--- src/rtl/aes_pkg.sv ---
// Shared AES-128 constants, counter types and lookup tables for the byte-serial key expander.
package aes_pkg;

  localparam int NB = 16;
  localparam int NR = 10;
  localparam int BYTE_W = 4;
  localparam int ROUND_W = 4;

  typedef logic [BYTE_W-1:0]  byte_cnt_t;
  typedef logic [ROUND_W-1:0] round_cnt_t;

  typedef enum logic {
    ST_RUN,
    ST_DONE
  } state_t;

  // Element 0 sits in the most significant byte of the literal.
  localparam logic [0:255][7:0] SBOX = {
    128'h637c777bf26b6fc53001672bfed7ab76,
    128'hca82c97dfa5947f0add4a2af9ca472c0,
    128'hb7fd9326363ff7cc34a5e5f171d83115,
    128'h04c723c31896059a071280e2eb27b275,
    128'h09832c1a1b6e5aa0523bd6b329e32f84,
    128'h53d100ed20fcb15b6acbbe394a4c58cf,
    128'hd0efaafb434d338545f9027f503c9fa8,
    128'h51a3408f929d38f5bcb6da2110fff3d2,
    128'hcd0c13ec5f974417c4a77e3d645d1973,
    128'h60814fdc222a908846eeb814de5e0bdb,
    128'he0323a0a4906245cc2d3ac629195e479,
    128'he7c8376d8dd54ea96c56f4ea657aae08,
    128'hba78252e1ca6b4c6e8dd741f4bbd8b8a,
    128'h703eb5664803f60e613557b986c11d9e,
    128'he1f8981169d98e949b1e87e9ce5528df,
    128'h8ca1890dbfe6426841992d0fb054bb16
  };

  function automatic logic [7:0] rcon(input round_cnt_t r);
    logic [7:0] rc;
    rc = 8'h00;
    case (r)
      4'd1:    rc = 8'h01;
      4'd2:    rc = 8'h02;
      4'd3:    rc = 8'h04;
      4'd4:    rc = 8'h08;
      4'd5:    rc = 8'h10;
      4'd6:    rc = 8'h20;
      4'd7:    rc = 8'h40;
      4'd8:    rc = 8'h80;
      4'd9:    rc = 8'h1b;
      4'd10:   rc = 8'h36;
      default: rc = 8'h00;
    endcase
    return rc;
  endfunction

endpackage

--- src/rtl/aes_sbox.sv ---
// Combinational AES forward S-box lookup.
module aes_sbox
  import aes_pkg::*;
(
  input  logic [7:0] value,
  output logic [7:0] subst
);

  assign subst = SBOX[value];

endmodule

--- src/rtl/key_expansion_byte_serial.sv ---
// Byte-serial AES-128 round-key generator with an AddRoundKey XOR on the MixColumns byte stream.
//
// state   | meaning
// ST_RUN  | emitting one round-key byte per clock, rounds 0..NR
// ST_DONE | all bytes emitted; outputs frozen until reset
module key_expansion_byte_serial #(
  parameter int NR = aes_pkg::NR,
  parameter int NB = aes_pkg::NB
) (
  input  logic       clk,
  input  logic       rst,
  input  logic [7:0] input_key,
  input  logic [7:0] input_MixCol,
  output logic [7:0] key_out,
  output logic [7:0] ark_out,
  output logic       out_valid,
  output logic [3:0] round,
  output logic [3:0] byte_idx,
  output logic       done
);
  import aes_pkg::*;

  localparam round_cnt_t LAST_ROUND = round_cnt_t'(NR);
  localparam byte_cnt_t  LAST_BYTE  = byte_cnt_t'(NB - 1);

  state_t     state, state_nxt;
  byte_cnt_t  b;
  round_cnt_t r;
  logic [7:0] key_reg [NB];
  logic [1:0] row;
  logic [1:0] rot_row;
  logic [7:0] sbox_in;
  logic [7:0] sbox_out;
  logic [7:0] w;
  logic       last;

  assign row     = b[1:0];
  assign rot_row = row + 2'd1;
  // The last word (bytes 12..15) is only overwritten in column 3, after column 0
  // has finished reading it, so the in-place key register still holds the old word here.
  assign sbox_in = key_reg[{2'b11, rot_row}];
  assign last    = (r == LAST_ROUND) && (b == LAST_BYTE);

  aes_sbox u_sbox (
    .value (sbox_in),
    .subst (sbox_out)
  );

  always_comb begin
    w = input_key;
    if (r != '0) begin
      if (b[3:2] == 2'b00)
        w = key_reg[b] ^ sbox_out ^ ((row == 2'd0) ? rcon(r) : 8'h00);
      else
        w = key_reg[b] ^ key_reg[b - byte_cnt_t'(4)];
    end
  end

  always_comb begin
    state_nxt = state;
    if (state == ST_RUN && last)
      state_nxt = ST_DONE;
  end

  always_ff @(posedge clk or negedge rst) begin
    if (!rst)
      state <= ST_RUN;
    else
      state <= state_nxt;
  end

  always_ff @(posedge clk or negedge rst) begin
    if (!rst) begin
      b         <= '0;
      r         <= '0;
      key_out   <= '0;
      ark_out   <= '0;
      round     <= '0;
      byte_idx  <= '0;
      out_valid <= 1'b0;
      done      <= 1'b0;
      for (int i = 0; i < NB; i++)
        key_reg[i] <= '0;
    end else begin
      out_valid <= (state == ST_RUN);
      done      <= (state == ST_DONE);
      if (state == ST_RUN) begin
        key_reg[b] <= w;
        key_out    <= w;
        ark_out    <= input_MixCol ^ w;
        round      <= r;
        byte_idx   <= b;
        b          <= b + byte_cnt_t'(1);
        if (b == LAST_BYTE)
          r <= r + round_cnt_t'(1);
      end
    end
  end

endmodule

--- config.mk ---
export PLATFORM = ihp-sg13g2
export DESIGN_NAME = key_expansion_byte_serial
export DESIGN_NICKNAME = d
export VERILOG_FILES = /design/src/rtl/aes_pkg.sv /design/src/rtl/aes_sbox.sv /design/src/rtl/key_expansion_byte_serial.sv
export SDC_FILE = /design/constraint.sdc
export NUM_CORES = 1
export LEC_CHECK = 0
export BUFFER_PORTS_ARGS = -buffer_cell sg13g2_buf_4
export CORE_MARGIN = 20
export CORE_UTILIZATION = 63
export DETAILED_ROUTE_END_ITERATION = 12
export PLACE_DENSITY_LB_ADDON = 0.3
export SYNTH_ARGS = -nofsm -noshare
export SYNTH_HDL_FRONTEND = slang
export SYNTH_HIERARCHICAL = 1
export SYNTH_SLANG_ARGS = --single-unit
--- constraint.sdc ---
create_clock -name clk -period 3.8 [get_ports clk]
set_clock_uncertainty 0.05 [all_clocks]
set_input_delay 0.76 -clock clk [delete_from_list [all_inputs] [get_ports clk]]
set_output_delay 0.76 -clock clk [all_outputs]
set_load 0.01 [all_outputs]
# [Yosys cells after proc, flatten, opt, wreduce, memory -nomap -nowiden]
# Memory sizes are Yosys's and may differ from the RTL's.
# Cells that the tools add are included.
[op_classes] add_sub_neg=4 n_lt_le_gt_ge=5 eq_ne=2 muxes=19 bitwise_logic=9 n_reduce_logical=7
[op_table] op="$bwmux W128" n=1
[op_table] op="$mux W8" n=14
[op_table] op="$bmux W8 S4" n=3
[op_table] op="$demux W8 S4" n=1
[op_table] op="$xor A8 B8 Y8" n=4
[op_table] op="$ge A5 B5 Y1 const B" n=3
[op_table] op="$not A4 Y5" n=3
[op_table] op="$ge A9 B9 Y1 const B" n=1
[op_table] op="$not A8 Y9" n=1
[op_table] op="$add A4 B1 Y4 const B" n=2
[op_table] op="$eq A4 B4 Y1 const B" n=2
[op_table] op="$lt A5 B1 Y1 const B" n=1
[op_table] op="$logic_not A2 Y1" n=2
[op_table] op="$reduce_bool A4 Y1" n=1
[op_table] op="$sub A4 B3 Y4 const B" n=1
[op_table] op="$logic_and A1 B1 Y1" n=3
[op_table] op="$add A2 B1 Y2 const B" n=1
[op_table] op="$reduce_and A2 Y1" n=1
[op_table] op="$not A1 Y1" n=1
[totals] ff_bits=163 mem_bits_ro=2176 out_inout_bits=26 wordCells=73 mem_count=2
[mem_list] memory="(name not given)" depth=256 word_bits=8 rd=1 rd_clocked_by_memory_dff=0 write_ports=0 line="aes_sbox.sv:9" source="assign subst = SBOX[value];"
[mem_list] memory="(name not given)" depth=16 word_bits=8 rd=1 rd_clocked_by_memory_dff=0 write_ports=0 line="aes_pkg.sv:40" source="case (r)"

# [Logic depth before layout (Yosys ltp)]
# Gate-level depths: netlist of run 1.
[depth] word_depth=14 ltp_mapped=21 depth_no_buf=12

# [Cells and area by module]
# The synthesis of run 1 kept the hierarchy.
[modules_own_cells] mod="key_expansion_byte_serial" n_inst=1 cells_each=771 area_each_um2=15238.9 seq_area_each_um2=7985.2
[modules_own_cells] mod="aes_sbox" n_inst=1 cells_each=628 area_each_um2=6359.9 seq_area_each_um2=0.0

# [Least setup slack after synthesis of run 1]
# Ideal clock, no wire load.
[synth_path] kind="flip-flop to flip-flop" startpoint="register b[1]" endpoint="register key_reg[74] in the netlist's numbering" setup_ps=130 arrival_time_ps=2608 required_time_ps=3620 setup_slack_ps=1012 stages_incl_launch_ff=22 n_path_buf=9 cell_sequence="dfrbpq_1 buf_8 buf_16 buf_4 buf_1 mux4_1 buf_8 buf_8 nand2b_1 buf_2 o21ai_1 nand2_1 a221oi_1 a221oi_1 a21o_1 xor2_1 mux4_1 xnor2_1 a21o_1 buf_4 buf_8 o21ai_1"
[synth_between] elab_chain_cells=14 word_cells_on_any_way=31
[synth_rtl] item="start, declared" line="key_expansion_byte_serial.sv:27" source="byte_cnt_t b;"
[synth_rtl] item="start signal, assigned" line="key_expansion_byte_serial.sv:93" source="b <= b + byte_cnt_t'(1);"
[synth_rtl] item="$add A2 B1 Y2" line="key_expansion_byte_serial.sv:38" source="assign rot_row = row + 2'd1;"
[synth_rtl] item="$not A4 Y5 (not written as such)" line="key_expansion_byte_serial.sv:41" source="assign sbox_in = key_reg[{2'b11, rot_row}];"
[synth_rtl] item="$bmux W8 S4" line="key_expansion_byte_serial.sv:41"
[synth_rtl] item="$mux W8 (not written as such) (2 in a row)" line="key_expansion_byte_serial.sv:41"
[synth_rtl] item="named net sbox_in[1]" line="key_expansion_byte_serial.sv:32" source="logic [7:0] sbox_in;"
[synth_rtl] item="$not A8 Y9 (not written as such)" line="aes_sbox.sv:9"
[synth_rtl] item="$mem_v2 Z256 W8"
[synth_rtl] item="$mux W8 (not written as such) (2 in a row)" line="aes_sbox.sv:9"
[synth_rtl] item="named net sbox_out[2]" line="key_expansion_byte_serial.sv:33" source="logic [7:0] sbox_out;"
[synth_rtl] item="$xor A8 B8 Y8 (2 in a row)" line="key_expansion_byte_serial.sv:53" source="w = key_reg[b] ^ sbox_out ^ ((row == 2'd0) ? rcon(r) : 8'h00);"
[synth_rtl] item="$mux W8" line="key_expansion_byte_serial.sv:52" source="if (b[3:2] == 2'b00)"
[synth_rtl] item="$mux W8" line="key_expansion_byte_serial.sv:51" source="if (r != '0) begin"
[synth_rtl] item="$bwmux W128" line="key_expansion_byte_serial.sv:88" source="key_reg[b] <= w;"
[synth_rtl] item="end signal, assigned by index" line="key_expansion_byte_serial.sv:88"
[synth_rtl] item="end, declared" line="key_expansion_byte_serial.sv:29" source="logic [7:0] key_reg [NB];"
# The timed path passes the listed nets, and every way through them passes these cells. The select of a mux whose other input is x is not followed.
# A chain may end at the register's enable or synchronous reset.

# [Worst setup path after layout of run 1]
[layout_path] startpoint="register b[0]" endpoint="register key_reg[42] in the netlist's numbering"
# Same word-level chain as after synthesis.

==> results of run 1 <==
[power by group through the flow]
stage	logic [mW]	registers [mW]	clock network [mW]
floorplan	3.89	3.60	0
global placement	4.81	3.67	0
detailed placement	4.89	3.69	0
CTS	4.96	3.70	1.82
global route	5.51	3.76	1.90
finish	5.14	3.70	1.82
[layer usage]
metal	vias to the layer above	wire, um	track usage
Metal3	932	22700	0.207
Metal1	5538	-	-
Metal4	86	6100	0.0148
Metal2	5701	23700	0.335
Metal5	-	680	0.00231
[critical path, stage by stage, from the launching register on]
cell and delay, ps:
dfrbpq_1 330, mux4_1 410, buf_1 240, buf_1 190, and2_1 250, nand2_1 160
o21ai_1 130, a221oi_1 70, a221oi_1 220, a21o_1 170, xor2_1 180, mux4_1 210
xnor2_1 220, a21o_1 320, buf_2 200, o21ai_1 90
[cells in the final DEF (no fill, tap or decap), types with 2 or more instances in the layout]
cell type    n
buf_2       18
nor2_1      81
mux4_1      51
inv_2        3
nand2b_1    41
nand3b_1    12
nor2b_2      8
xnor2_1     16
a21oi_1     88
or2_1       15
a22oi_1     43
o21ai_1    256
buf_1      227
a221oi_1    40
nand4_1     14
nor2_2       7
nor4_1      10
nand2_1    195
buf_4       45
and3_1       4
dfrbpq_1   163
nor3_1      36
and2_1      16
nand2b_2     2
nand3_1     30
nor4_2       2
or3_1        5
inv_1       19
or4_1        5
buf_16      16
xor2_1       8
buf_8       33
mux2_1      17
nor2b_1     33
and4_1       5
a21o_1       9
[worst max path at each step]
stage,endpoint,depth (start not counted),start
3_3_place_gp,key_reg[106],15,b[0]
3_5_place_dp,key_reg[32],17,b[1]
5_1_grt,key_reg[42],16,b[0]
4_1_cts,key_reg[32],17,b[0]
2_1_floorplan,key_reg[74],21,b[1]
6_report,key_reg[42],15,b[0]
[metrics by stage]
step	instance area, um^2	worst slack, ps	utilization	hold slack [ps]	total power [mW]
global route	23500	103	0.701	247	11.2
finish	23500	233	0.701	233	10.7
floorplan	21600	1010	-	141	7.49
CTS	23500	207	0.700	234	10.5
global placement	22000	340	0.655	220	8.48
detailed placement	22000	236	0.655	225	8.59
[final cells by class]
type                            instances  area [um^2]
Multi-Input combinational cell       1053        11400
Fill cell                            1528        10000
Sequential cell                       163         7990
Timing Repair Buffer                  290         2460
Clock buffer                           49         1500
Inverter                               19          109
Clock inverter                          3         16.3
[kinds of logic after synthesis]
kind of cell              after synthesis  share of synthesized area
buffers and inverters                 183                      0.102
xor gates and xnor gates               24                     0.0161
muxes                                  68                      0.104
AOI/OAI and AO/OA                     437                      0.199
and+or+nand+nor                       524                      0.209
DFF                                   163                      0.370
[timing repair]
item                                    4_1_cts  5_1_grt
hold buffers                                  0        0
setup buffers                                 0        2
endpoints found under the setup margin        0        7
==> flow_summary_export.csv, run 1 <==
group,metric,value,unit
floorplanning,pin_count,44,
timing,maxSlewViolCount,0,
layout,fin_cells,1577,
job,cap_violations,0,
synth,synth_area,0.0216,mm^2
synth,ys_seq_area_frac,0.370,
clocking,clk_latency,370,ps
placed_design,hpwl,39900,um
floorplanning,nWellTaps,0,
layout,fin_nets,1594,
synth,synth.yosys.warnings,4,
timing,rsz0062_at_grt,"no",
worst_setup_path,worst_r2r_path_depth,15,
clocking,htreeDepth,5,
timing,setup_tns,0,ps
global_routing,antenna_found_initial,0,
synth,synthCells,1399,
timing,slew_headroom,0.828,
power_and_ir_drop,p_leak,799,nW
routing,first_iter_violations,1314,
placed_design,placed_cells,1523,
worst_setup_path,worst_ep_arrival_time,3760,ps
clocking,cts_made_buffers,49,
routing,wirelength,53300,um
layout,drive_above_1_share,0.0875,
routing,dr.pass1.iters,5,
worst_setup_path,r2r_slack,230,ps
floorplanning,die_w,225,um
clocking,root_buffer,"buf_8",
clocking,clk_pin_slew,30,ps
worst_setup_path,r2r_end,"key_reg[42]",
worst_setup_path,worstPathMaxFanout,8,
min_path,hold_path.class,"reg2reg",
outcome,failed_checks,"max-fanout violations",
global_routing,overflow,0,
min_path,hold_end,"key_reg[99]",
timing,fin_crit,3570,ps
synth,ys_types,40,
floorplanning,row_count,48,
worst_setup_path,path_class,"reg2reg",
layout,syn_to_final_growth,8.77,%
timing,max_freq,280,MHz
timing,post-route-period-util,0.939,
worst_setup_path,cp.required,3990,ps
power_and_ir_drop,ir_drop,0.00551,V
power_and_ir_drop,switching_share,0.390,
min_path,min_from,"key_reg[99]",
power_and_ir_drop,seq_power_share,0.347,
routing,routedWlPerCell,33.8,um
routing,ant_nets,0,
timing,fanout_violations,1,
outcome,status,"finished, violations left",
min_path,whs_path_depth,2,
placed_design,io_buffers,43,
global_routing,grt_pass1_wl,81300,um
floorplanning,fp.dieH,225,um
global_routing,grt_pass1_vias,11600,
synth,netlist.area_leader.share,0.370,
layout,largest_register_ffs,128,
worst_setup_path,end_kind,"flip-flop",
power_and_ir_drop,combPwrFrac,0.482,
routing,drcViolationCount,0,
synth,syn_avg_cell_area,15.4,um^2
power_and_ir_drop,p_clk_frac,0.171,
synth,synth_top_flop_cell,"dfrbpq_1",
global_routing,grtUsageTotal,0.136,
timing,setup_violations,0,
power_and_ir_drop,intPower,6.51,mW
clocking,cts_tree,"built",
timing,hold_viol_final,0,
floorplanning,die-area,0.0507,mm^2
routing,via_per_inst,7.77,
synth,synth_commonest_cells,"256 x o21ai_1, 195 x nand2_1, 163 x dfrbpq_1",
layout,n_antenna_cell,0,
placed_design,gp_congestion,0.622,
power_and_ir_drop,power.switching,4.16,mW
routing,vias,12300,
synth,syn_nets,1417,
floorplanning,core_area,0.0335,mm^2
synth,yosysMostFrequentCell,"o21ai_1",
worst_setup_path,critPathLaunchType,"flip-flop",
power_and_ir_drop,power_density,454,mW/mm^2
floorplanning,start_util,0.644,
clocking,cts_buffer_depth,3,
synth,ys_seq_elements,163,
worst_setup_path,r2r-start,"b[0]",
synth,yosys.area.top_type,"dfrbpq_1",
timing,tightest_slew,431,ps
clocking,cts_sinks,163,
synth,synth_area_leaders,"dfrbpq_1 37%, o21ai_1 11%, mux4_1 9.0%",
clocking,cts.repair.resized,0,
global_routing,grt_start_max_net_pins,17,
Power figures use the tool's default switching activity.
==> inputs of run 2 (changes only) <==
Settings changed: CORE_UTILIZATION 63 to 57.
Clock period 3.8 ns to 2.87 ns, I/O delays scaled along.
==> flow_summary_export.csv, run 2 (synthesis results as in run 1) <==
group,metric,value,unit
placed_design,dp_slack,-283,ps
worst_setup_path,worstPathMaxFanout,8,
floorplanning,die-area,0.0551,mm^2
power_and_ir_drop,finalPower,16.4,mW
placed_design,io_buffers,43,
outcome,failed_checks,"max-fanout violations",
clocking,clk_latency,370,ps
worst_setup_path,end_kind,"flip-flop",
global_routing,busiest_layer,"Metal2",
floorplanning,fp.dieH,235,um
routing,wirelength,55700,um
placed_design,placed_cells,1616,
layout,final_cell_mix,"256 x o21ai_1, 243 x buf_1, 192 x nand2_1",
timing,maxSlewViolCount,0,
clocking,cts_made_buffers,49,
worst_setup_path,worst_ep_arrival_time,3040,ps
floorplanning,nWellTaps,0,
timing,setup_violations,0,
timing,hold_viol_final,0,
placed_design,gp_congestion,0.590,
worst_setup_path,critPathLaunchType,"flip-flop",
timing,post-route-period-util,0.996,
clocking,cts_tree,"built",
power_and_ir_drop,ir_drop,0.00893,V
power_and_ir_drop,power_density,632,mW/mm^2
routing,ant_nets,0,
routing,first_iter_violations,1488,
timing,slew_headroom,0.821,
clocking,cts_buffer_depth,3,
global_routing,grt_use_metal3,0.213,
timing,worst_slack,11.1,ps
job,cap_violations,0,
global_routing,grtUsageTotal,0.131,
min_path,min_from,"key_reg[86]",
power_and_ir_drop,switching_share,0.366,
power_and_ir_drop,seq_power_share,0.297,
timing,fin_crit,2860,ps
power_and_ir_drop,power.switching,6.01,mW
global_routing,grt_pass1_wl,84400,um
layout,fin_cells,1725,
power_and_ir_drop,intPower,10.4,mW
layout,drive_above_1_share,0.184,
power_and_ir_drop,p_clk_frac,0.148,
min_path,hold_path.class,"reg2reg",
clocking,cts_sinks,163,
global_routing,antenna_found_initial,0,
floorplanning,start_util,0.588,
placed_design,hpwl,42200,um
timing,max_freq,350,MHz
global_routing,gr-usage-metal4,0.00638,
timing,fanout_violations,1,
layout,final_common_cell,"o21ai_1",
global_routing,grt_pass1_vias,11900,
timing,rsz0062_at_grt,"yes",
power_and_ir_drop,p_leak,887,nW
routing,drcViolationCount,0,
layout,n_antenna_cell,0,
routing,via_per_inst,7.35,
clocking,clk_pin_slew,30,ps
global_routing,overflow,0,
worst_setup_path,crit_start,"b[0]",
timing,holdWs,231,ps
clocking,cts_hold_buf,0,
global_routing,grt_start_max_net_pins,17,
layout,syn_to_final_growth,20.4,%
worst_setup_path,r2r-start,"b[0]",
worst_setup_path,r2r_slack,10,ps
power_and_ir_drop,combPwrFrac,0.555,
worst_setup_path,path_class,"reg2reg",
routing,routedWlPerCell,32.3,um
clocking,htreeDepth,5,
clocking,root_buffer,"buf_8",
floorplanning,pin_count,44,
timing,tightest_slew,449,ps
routing,vias,12700,
routing,dr.pass1.iters,7,
floorplanning,row_count,50,
floorplanning,core_area,0.0367,mm^2
floorplanning,die_w,235,um
worst_setup_path,cp.required,3050,ps
layout,largest_register_ffs,128,
global_routing,metal2_usage,0.315,
layout,fin_nets,1742,
outcome,status,"finished, violations left",
run 2: power groups by stage:
stage / clock (mW) / combinational, mW / sequential, mW
finish: 2.43 / 9.12 / 4.87
global placement: 0 / 7.44 / 4.85
global route: 2.53 / 9.68 / 4.94
detailed placement: 0 / 7.56 / 4.87
CTS: 2.42 / 7.88 / 4.86
floorplan: 0 / 5.14 / 4.77
run 2: per-stage QoR:
| stage | utilization | setup TNS, ps | cell area (um^2) |
|---|---|---|---|
| 4_1_cts | 0.678 | 0 | 24900 |
| 2_1_floorplan | - | 0 | 21600 |
| 3_5_place_dp | 0.628 | -12420 | 23100 |
| 6_report | 0.708 | 0 | 26000 |
| 5_1_grt | 0.708 | -5210 | 26000 |
| 3_3_place_gp | 0.628 | -10080 | 23100 |
run 2: final timing paths:
kind | to | cells past startpoint
min reg2reg | key_reg[86] | 2
max in group asynchronous | done | 5
min in group asynchronous | key_reg[107] | 1
max reg2reg | key_reg[103] | 18
min | key_reg[86] | 2
max | key_reg[103] | 18
run 2: timing repair:
item                                    CTS  global route
endpoints found under the hold margin     0             0
pin swaps                                 8            69
endpoints found under the setup margin   91           141
gates resized for setup                  21           139
setup buffers                            20            40
run 2: final cells by class:
class                           count  area, um^2
Multi-Input combinational cell   1053       11600
Fill cell                        1666       10700
Sequential cell                   163        7990
Timing Repair Buffer              438        4750
Clock buffer                       49        1500
Inverter                           19         118
Clock inverter                      3        16.3
run 2: worst max-delay path, cell delays in order (launching register included):
cell and delay, ps:
dfrbpq_2 200, buf_8 90, mux4_1 220, buf_8 90
buf_4 120, buf_4 130, nor2_2 60, buf_1 120
a22oi_1 130, nand3b_1 110, nand4_1 90, nand4_1 180
buf_2 130, xor2_1 120, mux4_1 220, xnor2_1 170
mux2_2 270, buf_8 120, o21ai_1 100
run 2: layer usage:
layer	vias to the layer above	routed length [um]
Metal3	850	25000
Metal2	5956	25300
Metal4	61	4900
Metal5	-	495
Metal1	5819	-
==> inputs of run 3 (changes only) <==
Settings changed: SETUP_SLACK_MARGIN set to 0.2.
==> flow_summary_export.csv, run 3 (synthesis results as in run 1) <==
group,metric,value,unit
power_and_ir_drop,power_density,656,mW/mm^2
timing,tightest_slew,416,ps
routing,vias,13300,
power_and_ir_drop,intPower,11.4,mW
power_and_ir_drop,combPwrFrac,0.588,
routing,dr.pass1.iters,5,
placed_design,post_dp_cell_area,0.0234,mm^2
placed_design,hpwl,42400,um
floorplanning,fp.dieH,235,um
worst_setup_path,end_kind,"flip-flop",
timing,worst_slack,-110,ps
timing,post-route-period-util,1.04,
layout,final_area,0.0271,mm^2
floorplanning,die-area,0.0551,mm^2
floorplanning,nWellTaps,0,
floorplanning,core_area,0.0367,mm^2
routing,wl_metal3,25700,um
timing,fanout_violations,1,
outcome,failed_checks,"max-fanout violations, negative setup slack",
placed_design,placed_cells,1628,
layout,largest_register_ffs,128,
layout,finish.utilization,0.738,
floorplanning,start_util,0.588,
layout,drive_above_1_share,0.193,
routing,first_iter_violations,1578,
job,cap_violations,0,
outcome,status,"finished, violations left",
layout,syn_to_final_growth,25.6,%
timing,maxSlewViolCount,0,
worst_setup_path,worstPathMaxFanout,8,
global_routing,grt_use_metal3,0.215,
clocking,clk_pin_slew,30,ps
power_and_ir_drop,ir_drop,0.0154,V
clocking,cts_made_buffers,49,
clocking,cts_sinks,163,
routing,metal2Wirelength,27000,um
layout,fin_nets,1812,
floorplanning,pin_count,44,
routing,wl_metal4,6990,um
timing,setup_violations,63,
global_routing,grtUsageTotal,0.137,
global_routing,overflow,0,
clocking,clk_latency,370,ps
layout,final_cell_mix,"288 x buf_1, 256 x o21ai_1, 193 x nand2_1",
worst_setup_path,critPathLaunchType,"flip-flop",
clocking,root_buffer,"buf_8",
power_and_ir_drop,p_leak,862,nW
timing,rsz0062_at_grt,"yes",
min_path,hold_path.class,"reg2reg",
power_and_ir_drop,p_clk_frac,0.137,
global_routing,antenna_found_initial,0,
global_routing,busiest_layer,"Metal2",
placed_design,gp_congestion,0.608,
timing,hold_viol_final,0,
floorplanning,row_count,50,
timing,max_freq,336,MHz
layout,n_antenna_cell,0,
global_routing,gr-usage-metal4,0.0159,
clocking,cts_buffer_depth,3,
worst_setup_path,cp.required,3050,ps
routing,via_per_inst,7.43,
layout,final_common_cell,"buf_1",
timing,setup_tns,-3050,ps
global_routing,metal2_usage,0.330,
worst_setup_path,worst_ep_arrival_time,3160,ps
timing,fin_crit,2980,ps
routing,ant_nets,0,
routing,wirelength,60100,um
global_routing,grt_start_max_net_pins,17,
placed_design,io_buffers,43,
routing,routedWlPerCell,33.5,um
worst_setup_path,path_class,"reg2reg",
power_and_ir_drop,finalPower,17.8,mW
power_and_ir_drop,seq_power_share,0.275,
global_routing,grt_pass1_wl,87900,um
power_and_ir_drop,switching_share,0.360,
global_routing,grt_pass1_vias,12400,
power_and_ir_drop,power.switching,6.40,mW
floorplanning,die_w,235,um
clocking,cts_tree,"built",
timing,slew_headroom,0.834,
clocking,htreeDepth,5,
routing,drcViolationCount,0,
layout,fin_cells,1795,
## run 3: routing by layer
layer	part of all wire	up-vias
Metal2	0.45	6211
Metal3	0.43	1110
Metal5	0.0060	-
Metal4	0.12	47
Metal1	-	5973
## run 3: worst paths after layout
check	startpoint	to	slack, ps	cells past startpoint
setup reg to reg	b[0]	key_reg[78]	-110	17
hold reg to reg	key_reg[126]	key_reg[126]	230	2
setup / recovery	b[0]	key_reg[78]	-110	17
min in group asynchronous	rst	key_reg[90]	360	1
hold / removal	key_reg[126]	key_reg[126]	230	2
max in group asynchronous	rst	key_reg[40]	1530	5
## run 3: power groups by stage
stage | clock network (mW) | registers, mW | logic [mW]
2_1_floorplan | 0 | 4.77 | 5.15
3_3_place_gp | 0 | 4.86 | 7.79
3_5_place_dp | 0 | 4.88 | 7.92
4_1_cts | 2.42 | 4.87 | 9.21
5_1_grt | 2.54 | 4.96 | 11.0
6_report | 2.43 | 4.90 | 10.5
## run 3: cell type report
| type | instances | area, um^2 |
|---|---|---|
| multi-input cells | 1053 | 11600 |
| inverters | 19 | 118 |
| clock inverters | 3 | 16.3 |
| repair buffers | 508 | 5850 |
| flip-flops and latches | 163 | 7990 |
| fillers | 1496 | 9610 |
| clock buffers | 49 | 1500 |
## run 3: timing repair
item / 4_1_cts / 5_1_grt
pin swaps: 82 / 67
setup buffers: 87 / 28
gates cloned: 0 / 0
endpoints found under the hold margin: 0 / 0
hold buffers: 0 / 0
gates resized for setup: 125 / 73
setup endpoints to repair: 144 / 144
## run 3: critical path: stages, from the launching register on
cell and delay, ps:
dfrbpq_2 210, buf_8 90, mux4_1 270, buf_8 110
nand2b_1 210, buf_1 170, mux2_1 140, and4_1 100
o21ai_1 90, a21oi_1 80, o21ai_1 170, xor2_1 260
mux4_1 230, xnor2_1 130, mux2_2 210, buf_2 100
buf_8 80, o21ai_1 110
## run 3: stage by stage
step,setup slack [ps],hold WS (ps)
3_5_place_dp,-361,225
2_1_floorplan,202,141
3_3_place_gp,-186,220
4_1_cts,40.8,233
6_report,-110,232
5_1_grt,-226,248
